==> src/rtl/ram16384x32_ctrl.sv <==
// Two-requester round-robin controller for a RAM16384X32 1RW macro with sleep management.
// Macro pins are registered; read data returns two cycles after the grant.
module ram16384x32_ctrl #(
  parameter int unsigned IDLE_CYCLES = 64,
  parameter int unsigned WAKE_CYCLES = 4,
  parameter logic [5:0]  FO_VALUE    = 6'h00
) (
  input  logic        clk_i,
  input  logic        rst_i,
  input  logic        req0_i,
  input  logic        we0_i,
  input  logic [13:0] addr0_i,
  input  logic [31:0] wdata0_i,
  input  logic [3:0]  be0_i,
  output logic        gnt0_o,
  output logic        rvalid0_o,
  output logic [31:0] rdata0_o,
  input  logic        req1_i,
  input  logic        we1_i,
  input  logic [13:0] addr1_i,
  input  logic [31:0] wdata1_i,
  input  logic [3:0]  be1_i,
  output logic        gnt1_o,
  output logic        rvalid1_o,
  output logic [31:0] rdata1_o,
  input  logic        sleep_req_i,
  output logic        awake_o,
  input  logic [31:0] ram_a_i,
  output logic [31:0] ram_i_o,
  output logic [13:0] ram_ia_o,
  output logic [31:0] ram_dm_o,
  output logic        ram_ce_o,
  output logic        ram_we_o,
  output logic        ram_slp_o,
  output logic [5:0]  ram_fo_o
);

  localparam logic [1:0] ST_SLEEP  = 2'd0;
  localparam logic [1:0] ST_WAKE   = 2'd1;
  localparam logic [1:0] ST_ACTIVE = 2'd2;

  localparam int unsigned IDLE_W = (IDLE_CYCLES < 1) ? 1 : $clog2(IDLE_CYCLES + 1);
  localparam int unsigned WAKE_W = (WAKE_CYCLES < 2) ? 1 : $clog2(WAKE_CYCLES);
  localparam logic [IDLE_W-1:0] IDLE_MAX   = IDLE_W'(IDLE_CYCLES);
  localparam logic [WAKE_W-1:0] WAKE_LAST  = WAKE_W'(WAKE_CYCLES - 1);
  localparam bit                AUTO_SLEEP = (IDLE_CYCLES != 0);

  logic [1:0]        state_q, state_d;
  logic [WAKE_W-1:0] wake_cnt_q, wake_cnt_d;
  logic [IDLE_W-1:0] idle_cnt_q, idle_cnt_d;
  logic              last_q, last_d;
  logic              acc1_q;
  logic [1:0]        rd1_q, rd1_d, rd2_q;
  logic              slp_q, slp_d;
  logic              ce_q, ce_d, we_q, we_d;
  logic [13:0]       ia_q, ia_d;
  logic [31:0]       i_q, i_d, dm_q, dm_d;

  logic        grant_ok, gnt0, gnt1, gnt_any, any_req, inflight;
  logic        sel_we;
  logic [13:0] sel_addr;
  logic [31:0] sel_wdata;
  logic [3:0]  sel_be;

  // last_q high means requester 1 was granted most recently, so requester 0 wins a tie
  assign grant_ok = (state_q == ST_ACTIVE) && !sleep_req_i;
  assign gnt0     = grant_ok && req0_i && (!req1_i || last_q);
  assign gnt1     = grant_ok && req1_i && (!req0_i || !last_q);
  assign gnt_any  = gnt0 || gnt1;
  assign any_req  = req0_i || req1_i;
  assign inflight = gnt_any || acc1_q || (|rd2_q);

  assign sel_we    = gnt1 ? we1_i    : we0_i;
  assign sel_addr  = gnt1 ? addr1_i  : addr0_i;
  assign sel_wdata = gnt1 ? wdata1_i : wdata0_i;
  assign sel_be    = gnt1 ? be1_i    : be0_i;

  always_comb begin
    state_d    = state_q;
    wake_cnt_d = wake_cnt_q;
    idle_cnt_d = '0;
    case (state_q)
      ST_SLEEP: begin
        wake_cnt_d = '0;
        if (any_req && !sleep_req_i) state_d = ST_WAKE;
      end
      ST_WAKE: begin
        if (sleep_req_i) begin
          state_d    = ST_SLEEP;
          wake_cnt_d = '0;
        end else if (wake_cnt_q == WAKE_LAST) begin
          state_d = ST_ACTIVE;
        end else begin
          wake_cnt_d = wake_cnt_q + 1'b1;
        end
      end
      ST_ACTIVE: begin
        if (any_req || inflight)       idle_cnt_d = '0;
        else if (idle_cnt_q != IDLE_MAX) idle_cnt_d = idle_cnt_q + 1'b1;
        else                           idle_cnt_d = idle_cnt_q;
        if (!inflight && (sleep_req_i || (AUTO_SLEEP && idle_cnt_d == IDLE_MAX)))
          state_d = ST_SLEEP;
      end
      default: state_d = ST_SLEEP;
    endcase
  end

  always_comb begin
    last_d = last_q;
    ce_d   = 1'b1;
    we_d   = we_q;
    ia_d   = ia_q;
    i_d    = i_q;
    dm_d   = dm_q;
    rd1_d  = {gnt1 && !we1_i, gnt0 && !we0_i};
    slp_d  = (state_d != ST_SLEEP);
    if (gnt_any) begin
      last_d = gnt1;
      ce_d   = 1'b0;
      we_d   = !sel_we;
      ia_d   = sel_addr;
      i_d    = sel_wdata;
      dm_d   = sel_we ? ~{{8{sel_be[3]}}, {8{sel_be[2]}}, {8{sel_be[1]}}, {8{sel_be[0]}}} : 32'h0;
    end
  end

  always_ff @(posedge clk_i or posedge rst_i) begin
    if (rst_i) begin
      state_q    <= ST_SLEEP;
      wake_cnt_q <= '0;
      idle_cnt_q <= '0;
      last_q     <= 1'b1;
      acc1_q     <= 1'b0;
      rd1_q      <= 2'b00;
      rd2_q      <= 2'b00;
      slp_q      <= 1'b0;
      ce_q       <= 1'b1;
      we_q       <= 1'b1;
      ia_q       <= '0;
      i_q        <= '0;
      dm_q       <= '1;
    end else begin
      state_q    <= state_d;
      wake_cnt_q <= wake_cnt_d;
      idle_cnt_q <= idle_cnt_d;
      last_q     <= last_d;
      acc1_q     <= gnt_any;
      rd1_q      <= rd1_d;
      rd2_q      <= rd1_q;
      slp_q      <= slp_d;
      ce_q       <= ce_d;
      we_q       <= we_d;
      ia_q       <= ia_d;
      i_q        <= i_d;
      dm_q       <= dm_d;
    end
  end

  assign gnt0_o    = gnt0;
  assign gnt1_o    = gnt1;
  assign rvalid0_o = rd2_q[0];
  assign rvalid1_o = rd2_q[1];
  assign rdata0_o  = rd2_q[0] ? ram_a_i : 32'h0;
  assign rdata1_o  = rd2_q[1] ? ram_a_i : 32'h0;
  assign awake_o   = (state_q == ST_ACTIVE);
  assign ram_ce_o  = ce_q;
  assign ram_we_o  = we_q;
  assign ram_ia_o  = ia_q;
  assign ram_i_o   = i_q;
  assign ram_dm_o  = dm_q;
  assign ram_slp_o = slp_q;
  assign ram_fo_o  = FO_VALUE;

endmodule

==> config.mk <==
export PLATFORM = ihp-sg13g2
export DESIGN_NAME = ram16384x32_ctrl
export DESIGN_NICKNAME = d
export VERILOG_FILES = /design/src/rtl/ram16384x32_ctrl.sv
export SDC_FILE = /design/constraint.sdc
export NUM_CORES = 1
export LEC_CHECK = 0
export BUFFER_PORTS_ARGS = -buffer_cell sg13g2_buf_2
export CORE_MARGIN = 20
export CORE_UTILIZATION = 30
export CTS_CLUSTER_SIZE = 5
export DETAILED_ROUTE_END_ITERATION = 16
export HOLD_SLACK_MARGIN = 0.06
export PLACE_DENSITY = 0.6
export SLEW_MARGIN = 5
export SYNTH_ARGS = -nofsm -noshare
export SYNTH_HDL_FRONTEND = slang
export SYNTH_SLANG_ARGS = --single-unit
==> constraint.sdc <==
create_clock -name clk_i -period 2.8 [get_ports clk_i]
set_clock_uncertainty 0.2 [all_clocks]
set_input_delay 0.56 -clock clk_i [delete_from_list [all_inputs] [get_ports clk_i]]
set_output_delay 0.56 -clock clk_i [all_outputs]
set_load 0.05 [all_outputs]
== Yosys cells after proc, flatten, opt, wreduce, memory -nomap -nowiden ==
Index checks and enable logic that the tools add are counted.
Word-level totals
  bits in registers: 98
  input port bits: 139
  word-level logic and storage cells: 72
Cells by class
  add/sub/neg operators: 2
  eq/ne operators: 6
  muxes and demuxes: 20
  bitwise logic cells: 1
  reductions and logical operators: 30
Operators with widths (number)
  $mux 32: 4
  $not 32->32: 1
  $mux 7: 4
  $mux 14: 1
  $mux 2: 6
  $logic_and 1x1->1: 9
  $logic_not 1->1: 8
  $logic_or 1x1->1: 8
  $add 7x1->7 const B: 1
  $eq 7x7->1 const B: 1
  $ne 7x7->1 const B: 1
  $pmux 2 s3: 1
  $eq 2x2->1 const B: 2
  $mux 4: 1
  $pmux 2 s2: 1
  $reduce_bool 2->1: 2
  $ne 3x3->1 const B: 1
  $add 2x1->2 const B: 1
  $eq 2x1->1 const B: 1
  $logic_not 2->1: 1
  $mux 1: 2
  $reduce_and 2->1: 1
  $reduce_or 2->1: 1

== Longest topological paths before layout ==
Gate-level depths: netlist (run 1).
  word-level depth: 16
  depth in mapped cells: 8
  gate-level depth less buffers: 5

== Worst setup path after synthesis (run 1) ==
OpenSTA, ideal clock, no wires.
  kind: input-to-output
  from: input port req0_i
  to: output port gnt1_o
  arrival time: 994 ps
  data required time: 2040 ps
  slack: 1046 ps
  stages on the path: 4
  cell sequence: nor2b_1 -> nor4_2 -> buf_8 -> buf_16
Between the ends
  word-level cells in the longest chain between the ends: 3
Ends and longest elaborated chain
  start: declaration: line 10  | input logic req0_i,
  $logic_not 1->1: line 68  | assign gnt1 = grant_ok && req1_i && (!req0_i || !last_q);
  $logic_or 1x1->1: line 68
  $logic_and 1x1->1: line 68
  end: declaration: line 23  | output logic gnt1_o,
Every way passes these cells.

== Worst setup path in the final report (run 1) ==
  from: register rd2_q[0]
  to: output port rdata0_o[11]
Between the ends
  word-level cells in the longest chain between the ends: 1
Ends and longest elaborated chain
  start: declaration: line 53  | logic [1:0] rd1_q, rd1_d, rd2_q;
  start signal: assignment: line 149  | rd2_q <= rd1_q;
  $mux 32: line 163  | assign rdata0_o = rd2_q[0] ? ram_a_i : 32'h0;
  end: declaration: line 17  | output logic [31:0] rdata0_o,
Every way passes these cells.

==> reports/metrics.csv, run 1 <==
stage,metric,value,unit
synthesis,top cell type's share of synthesized area,0.4755,
floorplanning,DIE WIDTH,195.1,µm
finish,number of diodes,0,
pwr,Cell Int Power,0.002299,W
grt,wire length of the first global-routing pass,29.73,mm
run_status,failing checks,max-fanout violations,
drt,antenna violation net count after detailed routing,0,
pwr,portion of total power attributed to the clock network,0.445,
clock_network,total clock buffers created by CTS,17,
setup_path,Startpoint Class,flop,
pwr,leakage,895.2,nW
sta,pin slew with the least headroom to its limit,0.3353,ns
sta,Final period util,0.7128,
setup_path,reg2reg start,state_q[0]$_DFF_PP0_,
synthesis,post-synthesis register bit count,70,
clock_network,CTS tree,built,
clock_network,clock latency at the later pin of the worst-skew pair,0.29,ns
synthesis,most area-consuming cells after synthesis,"sg13g2_dfrbpq_1 (48%), sg13g2_mux2_1 (24%), sg13g2_and2_1 (8.1%)",
clock_network,post_cts resized,0,
sta,Max Slew Vio Count,0,
placement,HPWL after DPL,17.78,mm
finish,final cell area excluding filler cells,10330,µm²
drt,Metal3 wirelength from detailed routing,11.34,mm
floorplanning,initial standard-cell utilization of the core,0.3086,
placement,GPL Wtd Cong,0.6779,
setup_path,"Data required, critical path",2.04,ns
pwr,share of total power consumed by net switching,0.1560,
setup_path,endpoint type of the worst setup path,output port,
min_path,classification of the worst-slack hold path,flop to flop,
finish,"commonest cells after routing, fill and taps aside","sg13g2_buf_2 (291), sg13g2_mux2_1 (96), sg13g2_dfrbpq_1 (70), sg13g2_and2_1 (64), sg13g2_buf_1 (39)",
sta,RSZ-0062 raised after global routing,no,
clock_network,Root Driver,sg13g2_buf_8,
clock_network,Post-CTS Setup Inserts,0,
setup_path,data arrival time of the critical path,1.24,ns
synthesis,synthesized cell area,7212,µm²
setup_path,count of cells along the worst register-to-register path,7,
floorplanning,placeable core region,23370,µm²
synthesis,most common flop cell mapped by yosys,sg13g2_dfrbpq_1,
pwr,worst vdd ir,2.948,mV
pwr,switching power,0.0004249,W
drt,detailed-route wire length,20.52,mm
synthesis,post-synth cell types,32,
clock_network,number of buffers between clock root and the deepest sink,2,
finish,fillers,1389,
setup_path,capture point of the worst path,rdata0_o[11],
sta,setup violators final,0,
run_status,run status,finished with violations,
grt,initial antenna violation count,0,
clock_network,Worst-path clk slew,0.03,ns
drt,initial detailed-routing violation count,75,
floorplanning,chip height,195.1,µm
finish,area added between synthesis and finish,43.20,%
synthesis,synthesized instance count,374,
finish,most frequent standard cell in the layout excluding fill and tap cells,sg13g2_buf_2,
placement,dpl cell area,9491,µm²
sta,Rel. slew slack,0.8663,
synthesis,mean area per synthesized cell,19.28,µm²
floorplanning,overall die area,38040,µm²
pwr,sequential share of power,0.499,
synthesis,post-synthesis cell type with the largest combined area,sg13g2_dfrbpq_1,
grt,total grt overflow,0,
pwr,power per cell area,263.8,nW/µm²
synthesis,share of synthesized area occupied by flip-flops and latches,0.4755,
finish,final design utilization,0.4419,
min_path,startpoint of the worst hold path,ram_dm_o[15]$_DFFE_PP1P_,
drt,post-DR vias/cell,5.025,
clock_network,number of H-tree levels,4,
floorplanning,Well Taps,0,
drt,number of detailed-route iterations in the first pass,4,
setup_path,launching instance or port of the critical path,rd2_q[0]$_DFF_PP0_,
floorplanning,# rows,40,
grt,via count of the first global-routing pass,3883,
clock_network,clock net sink count,70,
setup_path,critical setup path kind,flop to output port,
drt,routed vias,3432,
sta,Fin Hold WS,0.09959,ns
grt,maximum number of pins on one net before global-route repair,17,
job,number of max-cap violations,0,
finish,Post-layout nets,814,
placement,total of buffers placed on input and output ports,288,
drt,DRC Markers,0,
setup_path,register-to-register setup slack,0.84,ns
sta,post-route minimum period,1.996,ns
synthesis,number of warnings reported in the yosys synthesis log,1,
drt,Metal2 Wirelength,9.121,mm
sta,"Hold Vio Cnt, Final",0,
finish,ratio of cells with drive above 1 in the final layout,0.4568,
setup_path,Worst Path Max Fanout,8,
sta,highest achievable clock rate,501.0,MHz
sta,total negative setup slack,0,ns
drt,total Metal4 wirelength after detailed routing,53,µm
pwr,share of total power in combinational logic,0.056,
drt,final routed wire length divided by cell count,30.04,µm
setup_path,critical register-to-register path endpoint,ram_i_o[5]$_DFFE_PP0P_,
sta,pins over their fanout limit,1,
floorplanning,top-level port count,295,
grt,global router's overall resource usage,0.07091,
-- state kept, by name, indices dropped and copies added (netlist names) --
name        cells
acc1_q          1
idle_cnt_q      7
last_q          1
ram_ce_o        1
ram_dm_o        4
ram_i_o        32
ram_ia_o       14
ram_slp_o       1
ram_we_o        1
rd1_q           2
rd2_q           2
state_q         2
wake_cnt_q      2
-- routing by layer --
layer	global-route usage	part of all wire	vias up
Metal5	0	0	-
Metal1	-	-	1865
Metal2	0.1461	0.44	1555
Metal4	0	0.0026	0
Metal3	0.1375	0.55	12
-- what timing repair did --
item / 4_1_cts / 5_1_grt
hold buffers: 2 / 0
endpoints found under the hold margin: 2 / 0
setup endpoints to repair: 0 / 0
-- power groups by stage --
stage | combinational, W | sequential [W] | clock, W
finish | 0.000154 | 0.00136 | 0.00121
global placement | 0.000150 | 0.00137 | 0
global route | 0.000166 | 0.00136 | 0.00127
CTS | 0.000154 | 0.00136 | 0.00123
floorplan | 0.0000544 | 0.00138 | 0
detailed placement | 0.000153 | 0.00137 | 0
-- layout make-up --
cell class | count | area [µm²] | area share
clock buffer | 17 | 749.3 | 0.07256
tie | 6 | 43.55 | 0.004216
multi-input combinational | 224 | 2961 | 0.2867
clock inverter | 10 | 54.43 | 0.005271
timing repair buffer | 332 | 2956 | 0.2862
inverter | 24 | 134.3 | 0.01300
sequential | 70 | 3429 | 0.3320
-- synth_stat cells, drive strengths merged (3+ instances only) --
library cell,n
a21oi,6
and2,64
dfrbpq,70
o21ai,5
xnor2,3
buf,55
nand2,7
inv,24
nor3,4
nand3,4
nor2,10
nor2b,5
a22oi,4
nand3b,3
mux2,96
-- critical path: stages, from the launching register on --
cell             delay [ns]
sg13g2_dfrbpq_1        0.18
sg13g2_buf_1           0.15
sg13g2_buf_1           0.18
sg13g2_buf_1           0.17
sg13g2_and2_1          0.12
sg13g2_buf_2           0.15
-- logic make-up after synthesis --
family | after synthesis | share of synthesized area
muxes | 96 | 0.2415
xor gates and xnor gates | 5 | 0.01006
AOI/OAI and AO/OA | 18 | 0.02539
DFF | 70 | 0.4755
and+or+nand+nor | 105 | 0.1336
buffers and inverters | 79 | 0.1130
other | 1 | 0.001006
-- stage by stage --
step                worst slack (ns)  instances  total power [W]
finish                        0.8042        683         0.002724
global route                  0.6190        683         0.002799
CTS                           0.7563        683         0.002746
detailed placement            0.4472        654         0.001524
global placement              0.5414        654         0.001521
floorplan                     0.6111        379         0.001439
-- worst min path at each step --
stage / endpoint / slack [ns] / depth (start not counted)
5_1_grt: ram_dm_o[15]$_DFFE_PP1P_ / 0.12 / 2
3_3_place_gp: rd2_q[1]$_DFF_PP0_ / -0.01 / 0
3_5_place_dp: rd2_q[0]$_DFF_PP0_ / -0.02 / 0
2_1_floorplan: rd2_q[0]$_DFF_PP0_ / -0.02 / 0
6_report: ram_dm_o[15]$_DFFE_PP1P_ / 0.1 / 2
4_1_cts: ram_dm_o[23]$_DFFE_PP1P_ / 0.11 / 2
Note: power is estimated with default switching activity, not from simulation.
==> run 2, diff against run 1 <==
==> constraint.sdc (replaced) <==
create_clock -name clk_i -period 2 [get_ports clk_i]
set_clock_uncertainty 0.2 [all_clocks]
set_input_delay 0.4 -clock clk_i [delete_from_list [all_inputs] [get_ports clk_i]]
set_output_delay 0.4 -clock clk_i [all_outputs]
set_load 0.05 [all_outputs]
==> run 2 against run 1 <==
  * The run still ends with max-fanout violations unresolved
  * First-iteration DRC count is 8.0% higher
  * Worst setup slack worse by 0.52 ns
  * Via count is 0.12% higher
  * Sequential power is 40% higher
  * Combinational power is 41% higher
  * Clock power is 40% higher
  * Largest cell class unchanged
  * Largest power group unchanged
==> reports/metrics.csv, run 2 (synthesis results as in run 1) <==
stage,metric,value,unit
min_path,cell depth of the worst hold path,2,
setup_path,register-to-register setup slack,0.42,ns
job,number of max-cap violations,0,
sta,Rel. slew slack,0.8835,
sta,pin slew with the least headroom to its limit,0.2920,ns
sta,setup violators final,0,
clock_network,Worst-path clk slew,0.03,ns
floorplanning,chip height,195.1,µm
drt,final routed wire length divided by cell count,29.48,µm
sta,Final period util,0.8580,
finish,most frequent standard cell in the layout excluding fill and tap cells,sg13g2_buf_2,
setup_path,"Data required, critical path",1.40,ns
finish,multi-input gate area in the final layout,2961,µm²
min_path,startpoint of the worst hold path,ram_dm_o[7]$_DFFE_PP1P_,
sta,total negative setup slack,0,ns
setup_path,cell-by-cell listing of the critical path,buf_1 > buf_1 > and2_1 > buf_2,
pwr,sequential share of power,0.499,
pwr,share of total power in combinational logic,0.057,
setup_path,data arrival time of the critical path,1.12,ns
sta,RSZ-0062 raised after global routing,no,
setup_path,Worst Path Max Fanout,8,
clock_network,clock latency at the later pin of the worst-skew pair,0.29,ns
pwr,power per cell area,367.0,nW/µm²
clock_network,number of H-tree levels,4,
drt,post-DR vias/cell,5.023,
finish,"flip-flop count of the largest register, all copies and words added",32,
drt,DRC Markers,0,
setup_path,critical register-to-register path endpoint,ram_i_o[8]$_DFFE_PP0P_,
setup_path,cell repeated most along the worst path,sg13g2_buf_1,
floorplanning,placeable core region,23370,µm²
floorplanning,top-level port count,295,
sta,pins over their fanout limit,1,
pwr,switching power,0.0005898,W
setup_path,launching instance or port of the critical path,rd2_q[1]$_DFF_PP0_,
setup_path,Critical Path Stages,4,
setup_path,endpoint type of the worst setup path,output port,
setup_path,slowest cell on the critical path,sg13g2_dfrbpq_1,
sta,post-route minimum period,1.716,ns
clock_network,CTS tree,built,
placement,total of buffers placed on input and output ports,288,
drt,routed vias,3436,
sta,"Hold Vio Cnt, Final",0,
sta,highest achievable clock rate,582.7,MHz
pwr,Cell Int Power,0.003221,W
clock_network,Root Driver,sg13g2_buf_8,
finish,ratio of cells with drive above 1 in the final layout,0.4664,
drt,antenna violation net count after detailed routing,0,
min_path,Hold Crit Endpoint,ram_dm_o[7]$_DFFE_PP1P_,
grt,global router's overall resource usage,0.07018,
grt,maximum number of pins on one net before global-route repair,17,
min_path,classification of the worst-slack hold path,flop to flop,
run_status,run status,finished with violations,
clock_network,number of buffers between clock root and the deepest sink,2,
setup_path,CP bufs+invs,3,
drt,detailed-route wire length,20.17,mm
drt,number of detailed-route iterations in the first pass,4,
setup_path,reg2reg start,state_q[1]$_DFF_PP0_,
pwr,portion of total power attributed to the clock network,0.444,
setup_path,Startpoint Class,flop,
placement,GPL Wtd Cong,0.6847,
finish,register cell area after layout,3429,µm²
grt,initial antenna violation count,0,
grt,total grt overflow,0,
floorplanning,# rows,40,
setup_path,critical path's largest stage delay,0.24,ns
drt,Metal3 wirelength from detailed routing,11.21,mm
floorplanning,DIE WIDTH,195.1,µm
finish,area added between synthesis and finish,44.00,%
finish,Post-layout nets,815,
floorplanning,Well Taps,0,
clock_network,clock net sink count,70,
setup_path,crit-path leading delay family,buffers and inverters,
finish,fillers,1422,
placement,HPWL after DPL,17.44,mm
grt,via count of the first global-routing pass,3970,
floorplanning,initial standard-cell utilization of the core,0.3086,
pwr,leakage,886.9,nW
pwr,share of total power consumed by net switching,0.1548,
drt,initial detailed-routing violation count,81,
clock_network,post_cts resized,0,
setup_path,count of cells along the worst register-to-register path,7,
floorplanning,overall die area,38040,µm²
clock_network,total clock buffers created by CTS,17,
pwr,Final Power,0.003811,W
grt,wire length of the first global-routing pass,29.62,mm
finish,"commonest cells after routing, fill and taps aside","sg13g2_buf_2 (295), sg13g2_mux2_1 (96), sg13g2_dfrbpq_1 (70), sg13g2_and2_1 (64), sg13g2_buf_1 (32)",
finish,number of diodes,0,
run_status,failing checks,max-fanout violations,
drt,total Metal4 wirelength after detailed routing,40,µm
drt,highest layer used for signal routing,Metal4,
sta,Max Slew Vio Count,0,
setup_path,critical setup path kind,flop to output port,
drt,Metal2 Wirelength,8.920,mm
pwr,worst vdd ir,4.040,mV
==> run 2: cell types whose count changed in the layout (fill, tap and decap cells not counted), sizes merged <==
cell / delta
buf: -1
dlygate4sd3: +2
==> run 2: routing by layer <==
metal | vias up | track usage
Metal1 | 1866 | -
Metal2 | 1554 | 0.1410
Metal3 | 16 | 0.1388
Metal4 | 0 | 0
Metal5 | - | 0
==> run 2: final cells by class <==
type / instances / share of cell area
Clock buffer: 17 / 0.07215
Clock inverter: 10 / 0.005241
Inverter: 24 / 0.01310
Multi-Input combinational cell: 224 / 0.2851
Sequential cell: 70 / 0.3302
Tie cell: 6 / 0.004193
Timing Repair Buffer: 333 / 0.2900
==> run 2: worst max-delay path by stage <==
stage                                         to  slack, ns
final                                rdata1_o[8]       0.28
after global routing                 rdata1_o[7]       0.18
after CTS                            rdata1_o[8]       0.25
after detailed placement  ram_i_o[8]$_DFFE_PP0P_       0.18
after global placement    ram_i_o[5]$_DFFE_PP0P_       0.23
after floorplan                     rdata0_o[10]       0.56
==> run 2: what timing repair did <==
action                                 in CTS  in global routing
endpoints found under the hold margin       4                  0
hold buffers                                4                  0
setup buffers                               0                  0
==> run 2: worst reg2reg max path: cells and delay by family (launching register included) <==
family | cells | stage delay, ns
buffers and inverters | 3 | 0.45
multiplexers | 2 | 0.30
AND/OR/NAND/NOR | 2 | 0.29
flip-flops | 1 | 0.23
==> run 2: power groups by stage <==
stage | clock [W] | sequential [W] | combinational [W]
final | 0.00169 | 0.00190 | 0.000217
after global routing | 0.00178 | 0.00190 | 0.000234
after CTS | 0.00172 | 0.00190 | 0.000217
after detailed placement | 0 | 0.00192 | 0.000214
after global placement | 0 | 0.00192 | 0.000210
after floorplan | 0 | 0.00194 | 0.0000762
==> run 2: through the flow <==
step / hold slack, ns / utilization / setup slack [ns] / instance area (µm²) / instances
after global placement: -0.01450 / 0.4072 / 0.2252 / 9517 / 653
final: 0.09952 / 0.4444 / 0.2840 / 10390 / 684
after detailed placement: -0.01496 / 0.4072 / 0.1840 / 9517 / 653
after global routing: 0.1164 / 0.4444 / 0.1823 / 10390 / 684
after floorplan: -0.01642 / - / 0.5551 / 7250 / 379
after CTS: 0.1054 / 0.4444 / 0.2484 / 10390 / 684
==> run 3, diff against run 2 <==
--- a/config.mk
+++ b/config.mk
@@ -7,11 +7,12 @@
 export LEC_CHECK = 0
 export BUFFER_PORTS_ARGS = -buffer_cell sg13g2_buf_2
 export CORE_MARGIN = 20
-export CORE_UTILIZATION = 30
+export CORE_UTILIZATION = 35
 export CTS_CLUSTER_SIZE = 5
 export DETAILED_ROUTE_END_ITERATION = 16
 export HOLD_SLACK_MARGIN = 0.06
-export PLACE_DENSITY = 0.6
+export PLACE_DENSITY = 0.68
+export SETUP_SLACK_MARGIN = 0.02
 export SLEW_MARGIN = 5
 export SYNTH_ARGS = -nofsm -noshare
 export SYNTH_HDL_FRONTEND = slang
==> run 3 against run 2 <==
  * The flow still finishes with violations (max-fanout violations)
  * Worst setup slack got worse by 0.049 ns
  * Final cell count is 0.15% higher
  * First-iteration DRC count up 19%
  * Die area decreased by 11%
  * Largest power group unchanged
==> reports/metrics.csv, run 3 (synthesis results as in run 1) <==
stage,metric,value,unit
setup_path,critical setup path kind,flop to output port,
clock_network,total clock buffers created by CTS,17,
grt,wire length of the first global-routing pass,28.78,mm
sta,highest achievable clock rate,566.5,MHz
setup_path,endpoint type of the worst setup path,output port,
placement,HPWL after DPL,17.42,mm
finish,area added between synthesis and finish,44.18,%
sta,post-route minimum period,1.765,ns
drt,DRC Markers,0,
finish,number of diodes,0,
drt,number of detailed-route iterations in the first pass,4,
pwr,leakage,691.5,nW
sta,"Hold Vio Cnt, Final",0,
sta,Max Slew Vio Count,0,
floorplanning,top-level port count,295,
grt,global router's overall resource usage,0.07817,
sta,pin slew with the least headroom to its limit,0.2864,ns
finish,"flip-flop count of the largest register, all copies and words added",32,
finish,ratio of cells with drive above 1 in the final layout,0.4701,
floorplanning,overall die area,33690,µm²
grt,initial antenna violation count,0,
grt,via count of the first global-routing pass,3768,
drt,post-DR vias/cell,4.977,
drt,final routed wire length divided by cell count,29.51,µm
sta,Final period util,0.8826,
clock_network,number of buffers between clock root and the deepest sink,2,
clock_network,post_cts resized,0,
finish,Post-layout nets,816,
grt,total grt overflow,0,
floorplanning,Well Taps,0,
drt,antenna violation net count after detailed routing,0,
sta,Fin Hold WS,0.09921,ns
pwr,power per cell area,366.1,nW/µm²
min_path,startpoint of the worst hold path,ram_dm_o[30]$_DFFE_PP1P_,
sta,total negative setup slack,0,ns
finish,multi-input gate area in the final layout,2961,µm²
clock_network,Worst-path clk slew,0.03,ns
run_status,failing checks,max-fanout violations,
clock_network,number of H-tree levels,4,
finish,"commonest cells after routing, fill and taps aside","sg13g2_buf_2 (298), sg13g2_mux2_1 (96), sg13g2_dfrbpq_1 (70), sg13g2_and2_1 (64), sg13g2_inv_1 (31)",
grt,maximum number of pins on one net before global-route repair,17,
clock_network,clock net sink count,70,
clock_network,CTS tree,built,
drt,detailed-route wire length,20.22,mm
run_status,run status,finished with violations,
setup_path,reg2reg start,state_q[0]$_DFF_PP0_,
finish,register cell area after layout,3429,µm²
setup_path,data arrival time of the critical path,1.17,ns
finish,fillers,1096,
min_path,classification of the worst-slack hold path,flop to flop,
sta,RSZ-0062 raised after global routing,no,
floorplanning,placeable core region,20010,µm²
finish,most frequent standard cell in the layout excluding fill and tap cells,sg13g2_buf_2,
clock_network,CTS Hold Bufs,4,
clock_network,Post-CTS Setup Inserts,0,
placement,total of buffers placed on input and output ports,288,
setup_path,launching instance or port of the critical path,rd2_q[1]$_DFF_PP0_,
setup_path,Worst Path Max Fanout,8,
finish,final standard cell count with taps included and fillers excluded,685,
sta,pins over their fanout limit,1,
placement,total placed cells including tap cells,654,
floorplanning,# rows,37,
floorplanning,DIE WIDTH,183.6,µm
drt,initial detailed-routing violation count,96,
floorplanning,initial standard-cell utilization of the core,0.3605,
floorplanning,chip height,183.6,µm
pwr,worst vdd ir,9.762,mV
job,number of max-cap violations,0,
clock_network,clock latency at the later pin of the worst-skew pair,0.28,ns
setup_path,"Data required, critical path",1.40,ns
setup_path,Startpoint Class,flop,
clock_network,Root Driver,sg13g2_buf_8,
sta,setup violators final,0,
sta,Rel. slew slack,0.8858,
drt,routed vias,3409,
placement,GPL Wtd Cong,0.6502,
run 3: changes by cell type in the layout (fill, tap and decap cells not counted), sizes merged:
cell	change
buf	+1
run 3: critical path, cell delays in order, from the launching register on:
cell             delay (ns)
sg13g2_dfrbpq_1        0.24
sg13g2_buf_1           0.18
sg13g2_buf_1           0.18
sg13g2_and2_1          0.13
sg13g2_buf_2           0.15
run 3: per-stage QoR:
stage | utilization | power (W) | area [µm²] | setup WS, ns
finish | 0.5198 | 0.003807 | 10400 | 0.2347
global route | 0.5198 | 0.003917 | 10400 | 0.1325
CTS | 0.5198 | 0.003842 | 10400 | 0.2301
detailed placement | 0.4763 | 0.002132 | 9529 | 0.1900
global placement | 0.4763 | 0.002127 | 9529 | 0.2270
floorplan | - | 0.002012 | 7250 | 0.5551
run 3: path summary, 6_finish.rpt:
| path | slack, ns | endpoint | cells after the start |
|---|---|---|---|
| worst max-delay path | 0.23 | rdata1_o[23] | 4 |
| worst min-delay path | 0.1 | ram_dm_o[30]$_DFFE_PP1P_ | 2 |
| worst max register to register | 0.40 | ram_i_o[21]$_DFFE_PP0P_ | 7 |
| worst min register to register | 0.1 | ram_dm_o[30]$_DFFE_PP1P_ | 2 |
| max in group asynchronous | 0.91 | ram_i_o[0]$_DFFE_PP0P_ | 4 |
| min in group asynchronous | 0.19 | ram_i_o[1]$_DFFE_PP0P_ | 2 |
run 3: layer usage:
| metal | wire, µm | up-vias | track usage |
|---|---|---|---|
| Metal5 | 0 | - | 0 |
| Metal4 | 96 | 0 | 0 |
| Metal3 | 10740 | 16 | 0.1461 |
| Metal2 | 9383 | 1521 | 0.1682 |
| Metal1 | - | 1872 | - |
run 3: layout make-up:
class / instances / area share
Clock buffer: 17 / 0.07206
Clock inverter: 10 / 0.005235
Inverter: 24 / 0.01309
Multi-Input combinational cell: 224 / 0.2848
Sequential cell: 70 / 0.3298
Tie cell: 6 / 0.004188
Timing Repair Buffer: 334 / 0.2909
run 3: power breakdown:
part	internal (W)	total, W	switching, W
Clock	0.00121	0.00169	0.000478
Combinational	0.000113	0.000216	0.000103
Sequential	0.00190	0.00190	0.00000534
